**src/rtl/fetch_sequencer.sv**
```systemverilog
`default_nettype none
// ============================================================================
// Module      : fetch_sequencer
// Description : PC owner and fetch sequencer. It fetches over a req/ack
//               handshake and buffers one instruction towards decode. Branch
//               redirects are applied here. Define FETCH_PERF_CNT_EN to add
//               the performance counters.
// Revision    : 1.0 - initial release
// ============================================================================
module fetch_sequencer #(
   parameter int                ADDR_W   = 32,
   parameter int                DATA_W   = 32,
   parameter logic [ADDR_W-1:0] RESET_PC = '0
) (
   input  logic              clk,
   input  logic              rst_n,
   input  logic              stall,
   input  logic              redirect,
   input  logic [ADDR_W-1:0] redirect_target,
   output logic              imem_req,
   output logic [ADDR_W-1:0] imem_addr,
   input  logic              imem_ack,
   input  logic [DATA_W-1:0] imem_rdata,
   output logic              instr_valid,
   input  logic              instr_ready,
   output logic [DATA_W-1:0] instr_out,
   output logic [ADDR_W-1:0] instr_pc,
   output logic [ADDR_W-1:0] pc_plus4,
   output logic              fault
`ifdef FETCH_PERF_CNT_EN
   ,
   output logic [31:0]       perf_fetch_cnt,
   output logic [31:0]       perf_flush_cnt,
   output logic [31:0]       perf_wait_cnt
`endif
);

   localparam logic [ADDR_W-1:0] c_four = ADDR_W'(4);

   typedef enum logic [2:0] {
      ST_IDLE  = 3'd0,
      ST_REQ   = 3'd1,
      ST_HOLD  = 3'd2,
      ST_DRAIN = 3'd3,
      ST_HALT  = 3'd4
   } state_t;

   state_t              r_state, w_state_nxt;
   logic [ADDR_W-1:0]   r_pc, w_pc_nxt;
   logic [ADDR_W-1:0]   r_drain_addr, w_drain_addr_nxt;
   logic [DATA_W-1:0]   r_instr_out;
   logic [ADDR_W-1:0]   r_instr_pc;
   logic                r_instr_valid, w_valid_nxt;
   logic                r_fault, w_fault_nxt;
   logic                r_halt_pend, w_halt_pend_nxt;
   logic                w_capture;
   logic                w_flush;
   logic                w_redir_take;
   logic                w_misaligned;
   logic                w_in_flight;
   state_t              w_resume;

   assign w_redir_take = redirect && (r_state != ST_HALT) && !r_halt_pend;
   assign w_misaligned = (redirect_target[1:0] != 2'b00);
   assign w_in_flight  = ((r_state == ST_REQ) || (r_state == ST_DRAIN)) && !imem_ack;
   assign w_resume     = stall ? ST_IDLE : ST_REQ;

   always_comb begin
      w_state_nxt      = r_state;
      w_pc_nxt         = r_pc;
      w_drain_addr_nxt = r_drain_addr;
      w_valid_nxt      = r_instr_valid;
      w_fault_nxt      = r_fault;
      w_halt_pend_nxt  = r_halt_pend;
      w_capture        = 1'b0;
      w_flush          = 1'b0;

      case (r_state)
         ST_IDLE: begin
            if (!stall) w_state_nxt = ST_REQ;
         end
         ST_REQ: begin
            if (imem_ack) begin
               w_capture   = 1'b1;
               w_pc_nxt    = r_pc + c_four;
               w_valid_nxt = 1'b1;
               w_state_nxt = ST_HOLD;
            end
         end
         ST_HOLD: begin
            if (instr_ready) begin
               w_valid_nxt = 1'b0;
               w_state_nxt = w_resume;
            end
         end
         ST_DRAIN: begin
            if (imem_ack) w_state_nxt = r_halt_pend ? ST_HALT : w_resume;
         end
         ST_HALT: begin
            w_valid_nxt = 1'b0;
         end
         default: begin
            w_state_nxt = ST_IDLE;
         end
      endcase

      // A redirect overrides the normal flow; memory cannot cancel, so a
      // request without ack is finished in DRAIN at its original address.
      if (w_redir_take) begin
         w_capture   = 1'b0;
         w_valid_nxt = 1'b0;
         w_pc_nxt    = r_pc;
         w_flush     = (r_state == ST_REQ) || ((r_state == ST_HOLD) && !instr_ready);
         if (r_state == ST_REQ) w_drain_addr_nxt = r_pc;
         if (w_misaligned) begin
            w_fault_nxt = 1'b1;
            if (w_in_flight) begin
               w_state_nxt     = ST_DRAIN;
               w_halt_pend_nxt = 1'b1;
            end else begin
               w_state_nxt = ST_HALT;
            end
         end else begin
            w_pc_nxt = redirect_target;
            if (w_in_flight)            w_state_nxt = ST_DRAIN;
            else if (r_state == ST_REQ) w_state_nxt = ST_REQ;
            else                        w_state_nxt = w_resume;
         end
      end
   end

   always_ff @(posedge clk or negedge rst_n) begin
      if (!rst_n) begin
         r_state       <= ST_IDLE;
         r_pc          <= RESET_PC;
         r_drain_addr  <= RESET_PC;
         r_instr_out   <= '0;
         r_instr_pc    <= '0;
         r_instr_valid <= 1'b0;
         r_fault       <= 1'b0;
         r_halt_pend   <= 1'b0;
      end else begin
         r_state       <= w_state_nxt;
         r_pc          <= w_pc_nxt;
         r_drain_addr  <= w_drain_addr_nxt;
         r_instr_valid <= w_valid_nxt;
         r_fault       <= w_fault_nxt;
         r_halt_pend   <= w_halt_pend_nxt;
         if (w_capture) begin
            r_instr_out <= imem_rdata;
            r_instr_pc  <= r_pc;
         end
      end
   end

   assign imem_req    = (r_state == ST_REQ) || (r_state == ST_DRAIN);
   assign imem_addr   = (r_state == ST_DRAIN) ? r_drain_addr : r_pc;
   assign instr_valid = r_instr_valid;
   assign instr_out   = r_instr_out;
   assign instr_pc    = r_instr_pc;
   assign pc_plus4    = r_instr_pc + c_four;
   assign fault       = r_fault;

`ifdef FETCH_PERF_CNT_EN
   logic [31:0] r_fetch_cnt, r_flush_cnt, r_wait_cnt;
   logic        w_wait_evt;

   assign w_wait_evt = imem_req && !imem_ack;

   always_ff @(posedge clk or negedge rst_n) begin
      if (!rst_n) begin
         r_fetch_cnt <= '0;
         r_flush_cnt <= '0;
         r_wait_cnt  <= '0;
      end else begin
         if (w_capture  && (r_fetch_cnt != 32'hFFFF_FFFF)) r_fetch_cnt <= r_fetch_cnt + 32'd1;
         if (w_flush    && (r_flush_cnt != 32'hFFFF_FFFF)) r_flush_cnt <= r_flush_cnt + 32'd1;
         if (w_wait_evt && (r_wait_cnt  != 32'hFFFF_FFFF)) r_wait_cnt  <= r_wait_cnt  + 32'd1;
      end
   end

   assign perf_fetch_cnt = r_fetch_cnt;
   assign perf_flush_cnt = r_flush_cnt;
   assign perf_wait_cnt  = r_wait_cnt;
`else
`endif

endmodule
`default_nettype wire

```
**config.mk**
```make
export PLATFORM = ihp-sg13g2
export DESIGN_NAME = fetch_sequencer
export DESIGN_NICKNAME = d
export VERILOG_FILES = /design/src/rtl/fetch_sequencer.sv
export SDC_FILE = /design/constraint.sdc
export NUM_CORES = 1
export LEC_CHECK = 0
export ABC_AREA = 1
export BUFFER_PORTS_ARGS = -buffer_cell sg13g2_buf_4
export CAP_MARGIN = 30
export CORE_ASPECT_RATIO = 0.9
export CORE_UTILIZATION = 53
export CTS_CLUSTER_DIAMETER = 150
export DETAILED_ROUTE_END_ITERATION = 10
export PLACE_DENSITY = 0.82
export SYNTH_ARGS = -nofsm -noshare
export SYNTH_HDL_FRONTEND = slang
export SYNTH_SLANG_ARGS = --single-unit
```
**constraint.sdc**
```tcl
create_clock -name clk -period 3.2 [get_ports clk]
set_input_delay 0.48 -clock clk [delete_from_list [all_inputs] [get_ports clk]]
set_output_delay 0.48 -clock clk [all_outputs]
set_load 0.005 [all_outputs]
```
Word-level counts from Yosys, hierarchy flattened. Cells that the tools add are included.

Bits in registers: 134. Input bits: 70. Output and inout port bits: 131. Word-level logic and storage cells: 62.

$add $sub $neg: 2. Equality and inequality tests: 11. Mux-type cells: 24. Reductions and logical operators: 17.

Operators by type and width (count): 32-bit two-way mux (5); 32-bit by 3-bit adder with 32-bit output, second input constant (2); 3-bit two-way mux (8); 3-bit inequality test, second input constant (5); 3-bit case mux with 5 select lines (1); 3-bit AND reduction (3); 1-bit two-way mux (8); 3-bit by 2-bit == test with 1-bit output, second input constant (2); 2-bit nonzero test (3); 5-bit AND reduction (1); 2-bit inequality test, second input constant (2); 2-bit AND reduction (2); 4-bit nonzero test (1); 3-bit by 1-bit == test with 1-bit output, second input constant (1); 3-bit == test, second input constant (1); 1-bit logical AND (3); 3-bit zero test (1); 1-bit case mux with 3 select lines (1); 1-bit zero test (2); 2-bit two-way mux (1); 1-bit logical OR (1).

Longest topological paths before layout. Gate-level depths: netlist of the first run.

Depth after elaboration: 6. Mapped depth: 24. Depth with buffers taken out: 24.

Worst setup path before layout of the first run. No wires, ideal clock.

Kind: register -> output. Start point: register r_instr_pc[3] (netlist: instr_pc[3]). End point: output pc_plus4[31]. Data arrival time: 2408 ps. Data required time: 2720 ps. Path slack: 312 ps. Stages on the path, launching flop included: 25. Buffers on the path: 0. Path through: dfrbpq_1 -> nand2_2 -> nor2b_1 -> nand2_1 -> nor2_1 -> nand2_1 -> nor2b_1 -> nand2_1 -> nor2b_2 -> nand2_1 -> nor2b_1 -> nand2_1 -> nor2_1 -> nand2_1 -> nor2_1 -> nand2_1 -> nor2b_1 -> nand2_1 -> nor2b_2 -> nand2_2 -> nor2_1 -> nand2_2 -> nor3_2 -> nand4_1 -> xnor2_1.

Cells in the longest elaborated chain, start to end: 1.

RTL lines: start: declaration (line 52) `logic [ADDR_W-1:0] r_instr_pc;`; start signal: assignment (line 151) `r_instr_pc <= r_pc;`; 32-bit by 3-bit adder with 32-bit output (line 161) `assign pc_plus4 = r_instr_pc + c_four;`; end: declaration (line 28) `output logic [ADDR_W-1:0] pc_plus4,`.

No other way between the ends.

Final worst setup path of the first run.
Start point: register r_instr_pc[3] (netlist: instr_pc[3]). End point: output pc_plus4[7].

The elaborated chain is that of the path after synthesis.

==> results_dict.tcl, run 1 <==
set metrics [dict create \
    h-tree-depth 5 \
    core_area_um2 21950 \
    path_clk_slew_ns 0.03 \
    postLayoutSetupSlackWorst_ns -0.04936 \
    dp.cells 951 \
    cts_tree "done" \
    drt_first_pass_iters 5 \
    place_congestion 0.5305 \
    crit_fanout 2 \
    crit_path_frequent_cell "buf_1" \
    synth_fp_nets 779 \
    setup_viol 5 \
    p_per_area_nw_per_um2 444.0 \
    finClkSkew_ns 0.02284 \
    holdPathStages 2 \
    startpoint_type "register" \
    start_util_pct 54.00 \
    crit_path_start "instr_pc[3]$_DFFE_PN0P_" \
    intPower_mw 5.719 \
    syn_avg_cell_area_um2 16.72 \
    slew_headroom_pct 85.53 \
    p_seq_share_pct 42.3 \
    crit_required_ns 2.72 \
    num-nets-final 1138 \
    die_h_um 176.9 \
    placed_cell_area_um2 15060 \
    hold_path_class "reg2reg" \
    finalCriticalPeriod_ns 3.249 \
    reg2reg_to "r_pc[31]$_DFFE_PN0P_" \
    final_cells 1072 \
    violations "max-fanout violations, negative setup slack" \
    drt-vias-per-instance 5.883 \
    path_class "reg2out" \
    ys_types 25 \
    switching_power_mw 1.900 \
    area_delta_synth_final_pct 44.74 \
    tap_cells 0 \
    synth_cells 709 \
    wl_per_cell_um 28.46 \
    antenna_cells 0 \
    cp_slowest_cell "dfrbpq_2" \
    drv_fanout 1 \
    pre_cts_slack_ns -0.04876 \
    seq_area_frac_synth_pct 55.37 \
    period_share_pct 101.5 \
    crit_path_max_incr_delay_ns 0.19 \
    clock_sinks 134 \
    cts_buffer_depth 3 \
    finalMaxSlewViolations 0 \
    antenna_found_initial 0 \
    ys_warn_count 1 \
    io_pins 201 \
    wl_metal2_um 16180 \
    r2r-start "r_pc[4]$_DFFE_PN0P_" \
    rsz0062_at_grt "yes" \
    syn_area_um2 11860 \
    ys_seq_elements 134 \
    final_util_pct 78.16 \
    power_mw 7.619 \
    dr_wl_metal4_um 1124 \
    numCtsBuffers 49 \
    cp_data_arrival_time_ns 2.77 \
    overflow 0 \
    hold_start "r_pc[16]$_DFFE_PN0P_" \
    drt-initial-drc-count 419 \
    globalRouteTotalUtil_pct 11.21 \
    ant_nets 0 \
    fmax_mhz 307.8 \
    vias 6307 \
    fin_setup_tns_ns -0.1731 \
    grt_pass1_vias 6195 \
    fp.dieW_um 192.7 \
    end_kind "output pin" \
    pwr-share-clk_pct 27.8 \
    drt_wl_total_um 30510 \
    port_buffers 200 \
    cts-root-buf "buf_8" \
    max_cap_violations 0 \
    wl_metal3_um 13210 \
    regToRegSetupSlack_ns 0.30 \
    dieArea_um2 34080 \
    status "complete, but fails checks" \
    p_sw_share_pct 24.93 \
    final_area_um2 17160 \
    dp_hpwl_um 21260 \
    hold_viol_final 0 \
    peakVddDrop_uv 5541 \
    drc 0 \
    comb_power_share_pct 29.9 \
    clock_latency_ns 0.37 \
    holdPathEnd "instr_pc[16]$_DFFE_PN0P_" \
    grt_max_degree 17 \
    rows 37 \
    r2r_cells 16 \
    cts_hold_buf 0 \
    grt_pass1_wl_um 44050 \
    tightest_slew_ns 0.3629 \
    hold_ws_ns 0.2757 \
    p_leak_nw 465.0 \
    drive_gt1_share_pct 27.05 \
    synthFlopType "dfrbpq_1" \
]
cells by family after synthesis:
group	after synthesis	share of synthesized area, %
xor gates and xnor gates	37	4.530
and+or+nand+nor	212	14.34
AOI/OAI and AO/OA	196	15.70
buffers and inverters	98	5.158
muxes	32	4.898
DFF	134	55.37
registers in the layout, summed over array words and instances (netlist names):
| register | count |
|---|---|
| r_state | 3 |
| fault | 1 |
| r_halt_pend | 1 |
| instr_pc | 32 |
| instr_valid | 1 |
| r_pc | 32 |
| instr_out | 32 |
| r_drain_addr | 32 |
power groups by stage:
stage / sequential [mW] / clock (mW) / combinational [mW]
after detailed placement: 3.20 / 0 / 2.09
after global routing: 3.26 / 2.22 / 2.47
after global placement: 3.17 / 0 / 2.05
after floorplan: 3.16 / 0 / 0.829
after CTS: 3.20 / 2.11 / 2.17
final: 3.22 / 2.12 / 2.28
layout make-up:
cell class	count	area [µm²]
flip-flops and latches	134	6568
inverters	59	321.1
multi-input cells	477	4737
repair buffers	347	3995
clock buffers	49	1504
fillers	840	4794
clock inverters	6	32.66
layer usage:
metal | part of all wire, % | vias to the layer above | track usage [%]
Metal5 | 0 | - | 0
Metal4 | 3.7 | 0 | 0.2868
Metal3 | 43 | 194 | 17.48
Metal2 | 53 | 2930 | 28.14
Metal1 | - | 3183 | -
worst max-delay path: cells and delay by family (launching register included):
| family | cells | cell delay, ns |
|---|---|---|
| xor gates and xnor gates | 1 | 0.14 |
| buffers and inverters | 24 | 1.78 |
| DFF | 1 | 0.19 |
| and+or+nand+nor | 4 | 0.29 |
synthesized netlist by cell type (2+ instances only):
library cell	number	area (µm²)
a22oi_1	7	75.94
buf_1	38	275.8
xor2_1	12	174.2
nand2b_1	5	45.36
nand2_2	4	43.55
inv_1	59	321.1
a21oi_1	74	671.3
and2_1	2	18.14
nor2_1	78	566.1
nand4_1	6	65.32
xnor2_1	25	362.9
nand3_1	10	90.72
dfrbpq_1	134	6564
nor2b_1	6	54.43
a21o_1	18	228.6
o21ai_1	96	870.9
mux2_1	32	580.6
nor3_1	4	36.29
nor3_2	6	97.98
nor2b_2	2	25.40
nand2_1	87	631.4
worst max path at each step:
stage	end	slack [ns]
global placement	pc_plus4[31]	0.06
floorplan	pc_plus4[31]	0.31
CTS	pc_plus4[31]	0.003
detailed placement	pc_plus4[31]	-0.05
global route	pc_plus4[31]	-0.31
finish	pc_plus4[7]	-0.05
cells in the final DEF (no fill, tap or decap), types with 12 or more instances in the layout:
cell type,instances
buf_4,201
buf_1,136
dfrbpq_1,132
o21ai_1,96
nand2_1,79
nor2_1,74
a21oi_1,74
inv_1,65
buf_8,33
mux2_1,32
xnor2_1,25
a21o_1,18
buf_16,16
nand2_2,12
xor2_1,12
repair_timing:
action                     CTS  global route
setup endpoints to repair    9            12
pin swaps                    5            12
setup buffers               32            45
resized for setup           16            12
hold endpoints to repair     0             0
Note: power is estimated with default switching activity, not from simulation.
==> run 2: changes to the inputs <==
Settings changed: CELL_PAD_IN_SITES_DETAIL_PLACEMENT set to 0, CELL_PAD_IN_SITES_GLOBAL_PLACEMENT set to 1, CORE_UTILIZATION 53 to 42, PLACE_DENSITY 0.82 to unset, PLACE_DENSITY_LB_ADDON set to 0.1.
==> run 2 against run 1 <==
  * The flow finishes with violations (max-fanout violations)
  * Largest power group unchanged
  * Die area is 21% higher
  * Power fell by 1.2%
  * Critical endpoint is now pc_plus4[4]
  * Worst setup slack better by 0.19 ns
  * Critical path depth increased by 1
  * Hold slack lost 0.0014 ns
  * Via count down 4.9%
  * Highest routed layer is now Metal5
  * First-iteration DRC count is 12% lower
  * Combinational power down 2%
==> results_dict.tcl, run 2 (synthesized netlist as in run 1, its figures left out) <==
set metrics [dict create \
    start_util_pct 43.31 \
    end_kind "output pin" \
    dr_wl_metal4_um 560 \
    placed_cell_area_um2 15060 \
    r2r-start "r_pc[4]$_DFFE_PN0P_" \
    fp.dieW_um 212.1 \
    reg2reg_to "r_pc[30]$_DFFE_PN0P_" \
    tightest_slew_ns 0.3474 \
    fillers 1385 \
    hold_viol_final 0 \
    period_share_pct 95.74 \
    dieArea_um2 41230 \
    slew_headroom_pct 86.15 \
    die_h_um 194.4 \
    final_cells 1071 \
    drt-vias-per-instance 5.603 \
    postLayoutSetupSlackWorst_ns 0.1363 \
    grt_max_degree 17 \
    cts-root-buf "buf_8" \
    regToRegSetupSlack_ns 0.39 \
    switching_power_mw 1.804 \
    drt_first_pass_iters 4 \
    p_sw_share_pct 23.97 \
    pre_cts_slack_ns -0.02429 \
    vias 6001 \
    antenna_cells 0 \
    comb_power_share_pct 29.7 \
    final_area_um2 17130 \
    p_leak_nw 785.5 \
    r2r_cells 16 \
    dp_hpwl_um 21880 \
    rows 41 \
    tap_cells 0 \
    cts_hold_buf 0 \
    globalRouteTotalUtil_pct 9.255 \
    wl_per_cell_um 26.59 \
    p_seq_share_pct 42.5 \
    drive_gt1_share_pct 26.33 \
    drc 0 \
    path_class "reg2out" \
    intPower_mw 5.723 \
    p_per_area_nw_per_um2 439.4 \
    cp-endpoint "pc_plus4[4]" \
    grt_pass1_vias 6327 \
    crit_required_ns 2.72 \
    startpoint_type "register" \
    port_buffers 200 \
    peakVddDrop_uv 7266 \
    fmax_mhz 326.4 \
    cp_data_arrival_time_ns 2.58 \
    core_area_um2 27380 \
    timing.critical_path.buf_inv 28 \
    h-tree-depth 5 \
    wl_metal3_um 13450 \
    highest_layer "Metal5" \
    ant_nets 0 \
    antenna_found_initial 0 \
    cp.depth 30 \
    finalCriticalPeriod_ns 3.064 \
    rsz0062_at_grt "yes" \
    mostFrequentLayoutCell "buf_4" \
    crit_path_frequent_cell "buf_1" \
    hold_path_class "reg2reg" \
    drv_fanout 1 \
    io_pins 201 \
    place_congestion 0.5451 \
    setup_viol 0 \
    area_delta_synth_final_pct 44.51 \
    cts_buffer_depth 3 \
    status "complete, but fails checks" \
    dp.cells 951 \
    clock_sinks 134 \
    finClkSkew_ns 0.004591 \
    path_clk_slew_ns 0.02 \
    cts_tree "done" \
    overflow 0 \
    power_mw 7.528 \
    drt_wl_total_um 28480 \
    crit_fanout 2 \
    cp_top_family "buffers and inverters" \
    crit_path_max_incr_delay_ns 0.18 \
    crit_path_start "instr_pc[3]$_DFFE_PN0P_" \
    numCtsBuffers 49 \
    clock_latency_ns 0.37 \
    num-nets-final 1137 \
    violations "max-fanout violations" \
    finalMaxSlewViolations 0 \
    pwr-share-clk_pct 27.8 \
    max_cap_violations 0 \
    drt-initial-drc-count 369 \
    wl_metal2_um 14460 \
    cp_slowest_cell "dfrbpq_2" \
    final_util_pct 62.58 \
    grt_pass1_wl_um 43550 \
    layout_common_cells "buf_4 (200), buf_1 (143), dfrbpq_1 (132)" \
]
## run 2: final cells by class
cell class | instances | area (µm²) | area share (%)
clock buffers | 49 | 1504 | 8.780
clock inverters | 6 | 32.66 | 0.1906
inverters | 59 | 321.1 | 1.875
multi-input cells | 477 | 4737 | 27.65
flip-flops and latches | 134 | 6568 | 38.34
repair buffers | 346 | 3968 | 23.16
## run 2: worst min path at each step
stage                              startpoint                   endpoint  slack (ns)  cells past startpoint
after floorplan           r_pc[0]$_DFFE_PN0P_        r_pc[0]$_DFFE_PN0P_        0.26                      1
after global placement    r_pc[1]$_DFFE_PN0P_        r_pc[1]$_DFFE_PN0P_        0.27                      1
after detailed placement  r_pc[1]$_DFFE_PN0P_        r_pc[1]$_DFFE_PN0P_        0.27                      1
after CTS                 r_pc[0]$_DFFE_PN0P_        r_pc[0]$_DFFE_PN0P_        0.28                      1
after global routing           imem_rdata[24]  instr_out[24]$_DFFE_PN0P_        0.28                      2
final                     r_pc[1]$_DFFE_PN0P_        r_pc[1]$_DFFE_PN0P_        0.27                      1
## run 2: what timing repair did
action	in CTS	in global routing
setup buffers	39	37
gates resized for setup	13	5
pin swaps	8	10
endpoints found under the setup margin	8	11
## run 2: per-layer routing
layer | up-vias | GRT usage [%]
Metal4 | 2 | 0.1211
Metal5 | - | 0
Metal1 | 3188 | -
Metal3 | 95 | 15.73
Metal2 | 2716 | 21.85
## run 2: metrics by stage
step | hold slack [ns] | setup TNS, ns
6_report | 0.2743 | 0
4_1_cts | 0.2780 | -0.06210
3_5_place_dp | 0.2714 | -0.02429
3_3_place_gp | 0.2691 | 0
5_1_grt | 0.2751 | -0.1352
2_1_floorplan | 0.2597 | 0
## run 2: worst register-to-register path, stage by stage, from the launching register on
cell,delay [ns]
dfrbpq_1,0.21
nand3_1,0.21
nor3_2,0.15
nand4_1,0.22
nor3_2,0.15
nand4_1,0.26
nor3_2,0.20
nand4_1,0.15
buf_2,0.12
nor3_2,0.15
nand4_1,0.31
nor3_2,0.25
nand2_1,0.11
nand2_1,0.06
nand3_1,0.07
nand2b_1,0.05
o21ai_1,0.05
## run 2: power groups by stage
stage | logic (mW) | clock network, mW | registers, mW
2_1_floorplan | 0.829 | 0 | 3.16
3_3_place_gp | 2.10 | 0 | 3.18
3_5_place_dp | 2.11 | 0 | 3.20
4_1_cts | 2.20 | 2.12 | 3.20
5_1_grt | 2.47 | 2.20 | 3.25
6_report | 2.24 | 2.09 | 3.20
==> run 3: changes to the inputs <==
Settings changed: MAX_ROUTING_LAYER set to Metal4.
==> run 3 against run 2 <==
  * The run still ends with max-fanout violations unresolved
  * Clock-buffer cell count unchanged
  * Hold slack about the same
  * Via count up 0.15%
  * Flip-flop and latch count unchanged
  * Register-to-register slack about the same
  * Fmax up 0.11%
  * Cell count unchanged
  * Critical path depth unchanged
  * Non-clock buffer count unchanged
  * Largest cell class unchanged
==> results_dict.tcl, run 3 (synthesized netlist as in run 1, its figures left out) <==
set metrics [dict create \
    status "complete, but fails checks" \
    violations "max-fanout violations" \
    drt-initial-drc-count 282 \
    r2r-start "r_pc[4]$_DFFE_PN0P_" \
    startpoint_type "register" \
    end_kind "output pin" \
    grt_max_degree 17 \
    finalMaxSlewViolations 0 \
    h-tree-depth 5 \
    port_buffers 200 \
    die_h_um 194.4 \
    crit_path_frequent_cell "buf_1" \
    rsz0062_at_grt "yes" \
    peakVddDrop_uv 7234 \
    layout_common_cells "buf_4 (200), buf_1 (143), dfrbpq_1 (132)" \
    hold_path_class "reg2reg" \
    r2r_cells 16 \
    dp_hpwl_um 21880 \
    grt_pass1_wl_um 43680 \
    vias 6010 \
    setup_viol 0 \
    crit_path_max_incr_delay_ns 0.18 \
    mostFrequentLayoutCell "buf_4" \
    antenna_found_initial 0 \
    cp-endpoint "pc_plus4[4]" \
    cp_slowest_cell "dfrbpq_2" \
    crit_path_start "instr_pc[3]$_DFFE_PN0P_" \
    dieArea_um2 41230 \
    place_congestion 0.6870 \
    path_class "reg2out" \
    antenna_cells 0 \
    p_per_area_nw_per_um2 439.2 \
    final_area_um2 17130 \
    final_cells 1071 \
    drt_first_pass_iters 4 \
    slew_headroom_pct 85.45 \
    globalRouteTotalUtil_pct 12.88 \
    max_cap_violations 0 \
    dp.cells 951 \
    crit_fanout 2 \
    crit_required_ns 2.72 \
    grt_pass1_vias 6364 \
    cts_tree "done" \
    path_clk_slew_ns 0.02 \
    reg2reg_to "r_pc[30]$_DFFE_PN0P_" \
    fin_setup_tns_ns 0 \
    placed_cell_area_um2 15060 \
    cp_data_arrival_time_ns 2.58 \
    clock_latency_ns 0.37 \
    area_delta_synth_final_pct 44.51 \
    tap_cells 0 \
    finClkSkew_ns 0.003636 \
    drt-vias-per-instance 5.612 \
    overflow 0 \
    cts-root-buf "buf_8" \
    numCtsBuffers 49 \
    ant_nets 0 \
    drt_wl_total_um 28510 \
    rows 41 \
    p_leak_nw 785.5 \
    fmax_mhz 326.8 \
    regToRegSetupSlack_ns 0.38 \
    tightest_slew_ns 0.3647 \
    hold_ws_ns 0.2743 \
    drive_gt1_share_pct 26.33 \
    hold_viol_final 0 \
    wl_per_cell_um 26.62 \
    drv_fanout 1 \
    num-nets-final 1137 \
    clock_sinks 134 \
    fp.dieW_um 212.1 \
    start_util_pct 43.31 \
    cts_buffer_depth 3 \
    period_share_pct 95.64 \
    finalCriticalPeriod_ns 3.060 \
    io_pins 201 \
    core_area_um2 27380 \
    drc 0 \
]
==> run 3: cell counts in the layout (fill, tap and decap cells not counted) <==
No cell type changed its count.
==> run 3: worst min path at each step <==
| stage | start | endpoint | slack (ns) | cells after the start |
|---|---|---|---|---|
| after floorplan | r_pc[0]$_DFFE_PN0P_ | r_pc[0]$_DFFE_PN0P_ | 0.26 | 1 |
| after global placement | r_pc[1]$_DFFE_PN0P_ | r_pc[1]$_DFFE_PN0P_ | 0.27 | 1 |
| after detailed placement | r_pc[1]$_DFFE_PN0P_ | r_pc[1]$_DFFE_PN0P_ | 0.27 | 1 |
| after CTS | r_pc[0]$_DFFE_PN0P_ | r_pc[0]$_DFFE_PN0P_ | 0.28 | 1 |
| after global routing | imem_rdata[24] | instr_out[24]$_DFFE_PN0P_ | 0.28 | 2 |
| final | r_pc[1]$_DFFE_PN0P_ | r_pc[1]$_DFFE_PN0P_ | 0.27 | 1 |
==> run 3: metal layers <==
layer	up-vias	global-route usage [%]	wire length [µm]
Metal5	-	-	0
Metal4	0	0.1211	602
Metal1	3190	-	-
Metal2	2731	21.87	14460
Metal3	89	15.72	13450
==> run 3: repair_timing <==
item | CTS | global route
setup endpoints to repair | 8 | 11
resized for setup | 13 | 5
pin swaps | 8 | 10
setup buffers | 39 | 37
hold buffers | 0 | 0
==> run 3: through the flow <==
step	utilization [%]	setup WS, ns	power, mW
finish	62.58	0.1396	7.524
global route	62.58	-0.04679	7.916
CTS	61.83	-0.06210	7.519
detailed placement	55.01	-0.02429	5.317
global placement	55.01	0.05151	5.285
floorplan	-	0.3122	3.990
==> run 3: area by class of cell <==
cell class                      count  area [µm²]
Clock buffer                       49        1504
Clock inverter                      6       32.66
Fill cell                        1385       10240
Inverter                           59       321.1
Multi-Input combinational cell    477        4737
Sequential cell                   134        6568
Timing Repair Buffer              346        3968
==> run 3: worst max-delay path, delay by kind of cell (launching register included) <==
| family | cells | cell delay [ns] |
|---|---|---|
| buf+inv | 28 | 1.87 |
| flops | 1 | 0.18 |
| xor+xnor | 1 | 0.09 |
| simple gates | 1 | 0.04 |
==> run 3: report_power, final <==
group	internal, mW	switching, mW	total (mW)
Clock	1.48	0.607	2.09
Sequential	2.95	0.248	3.20
Combinational	1.29	0.945	2.23
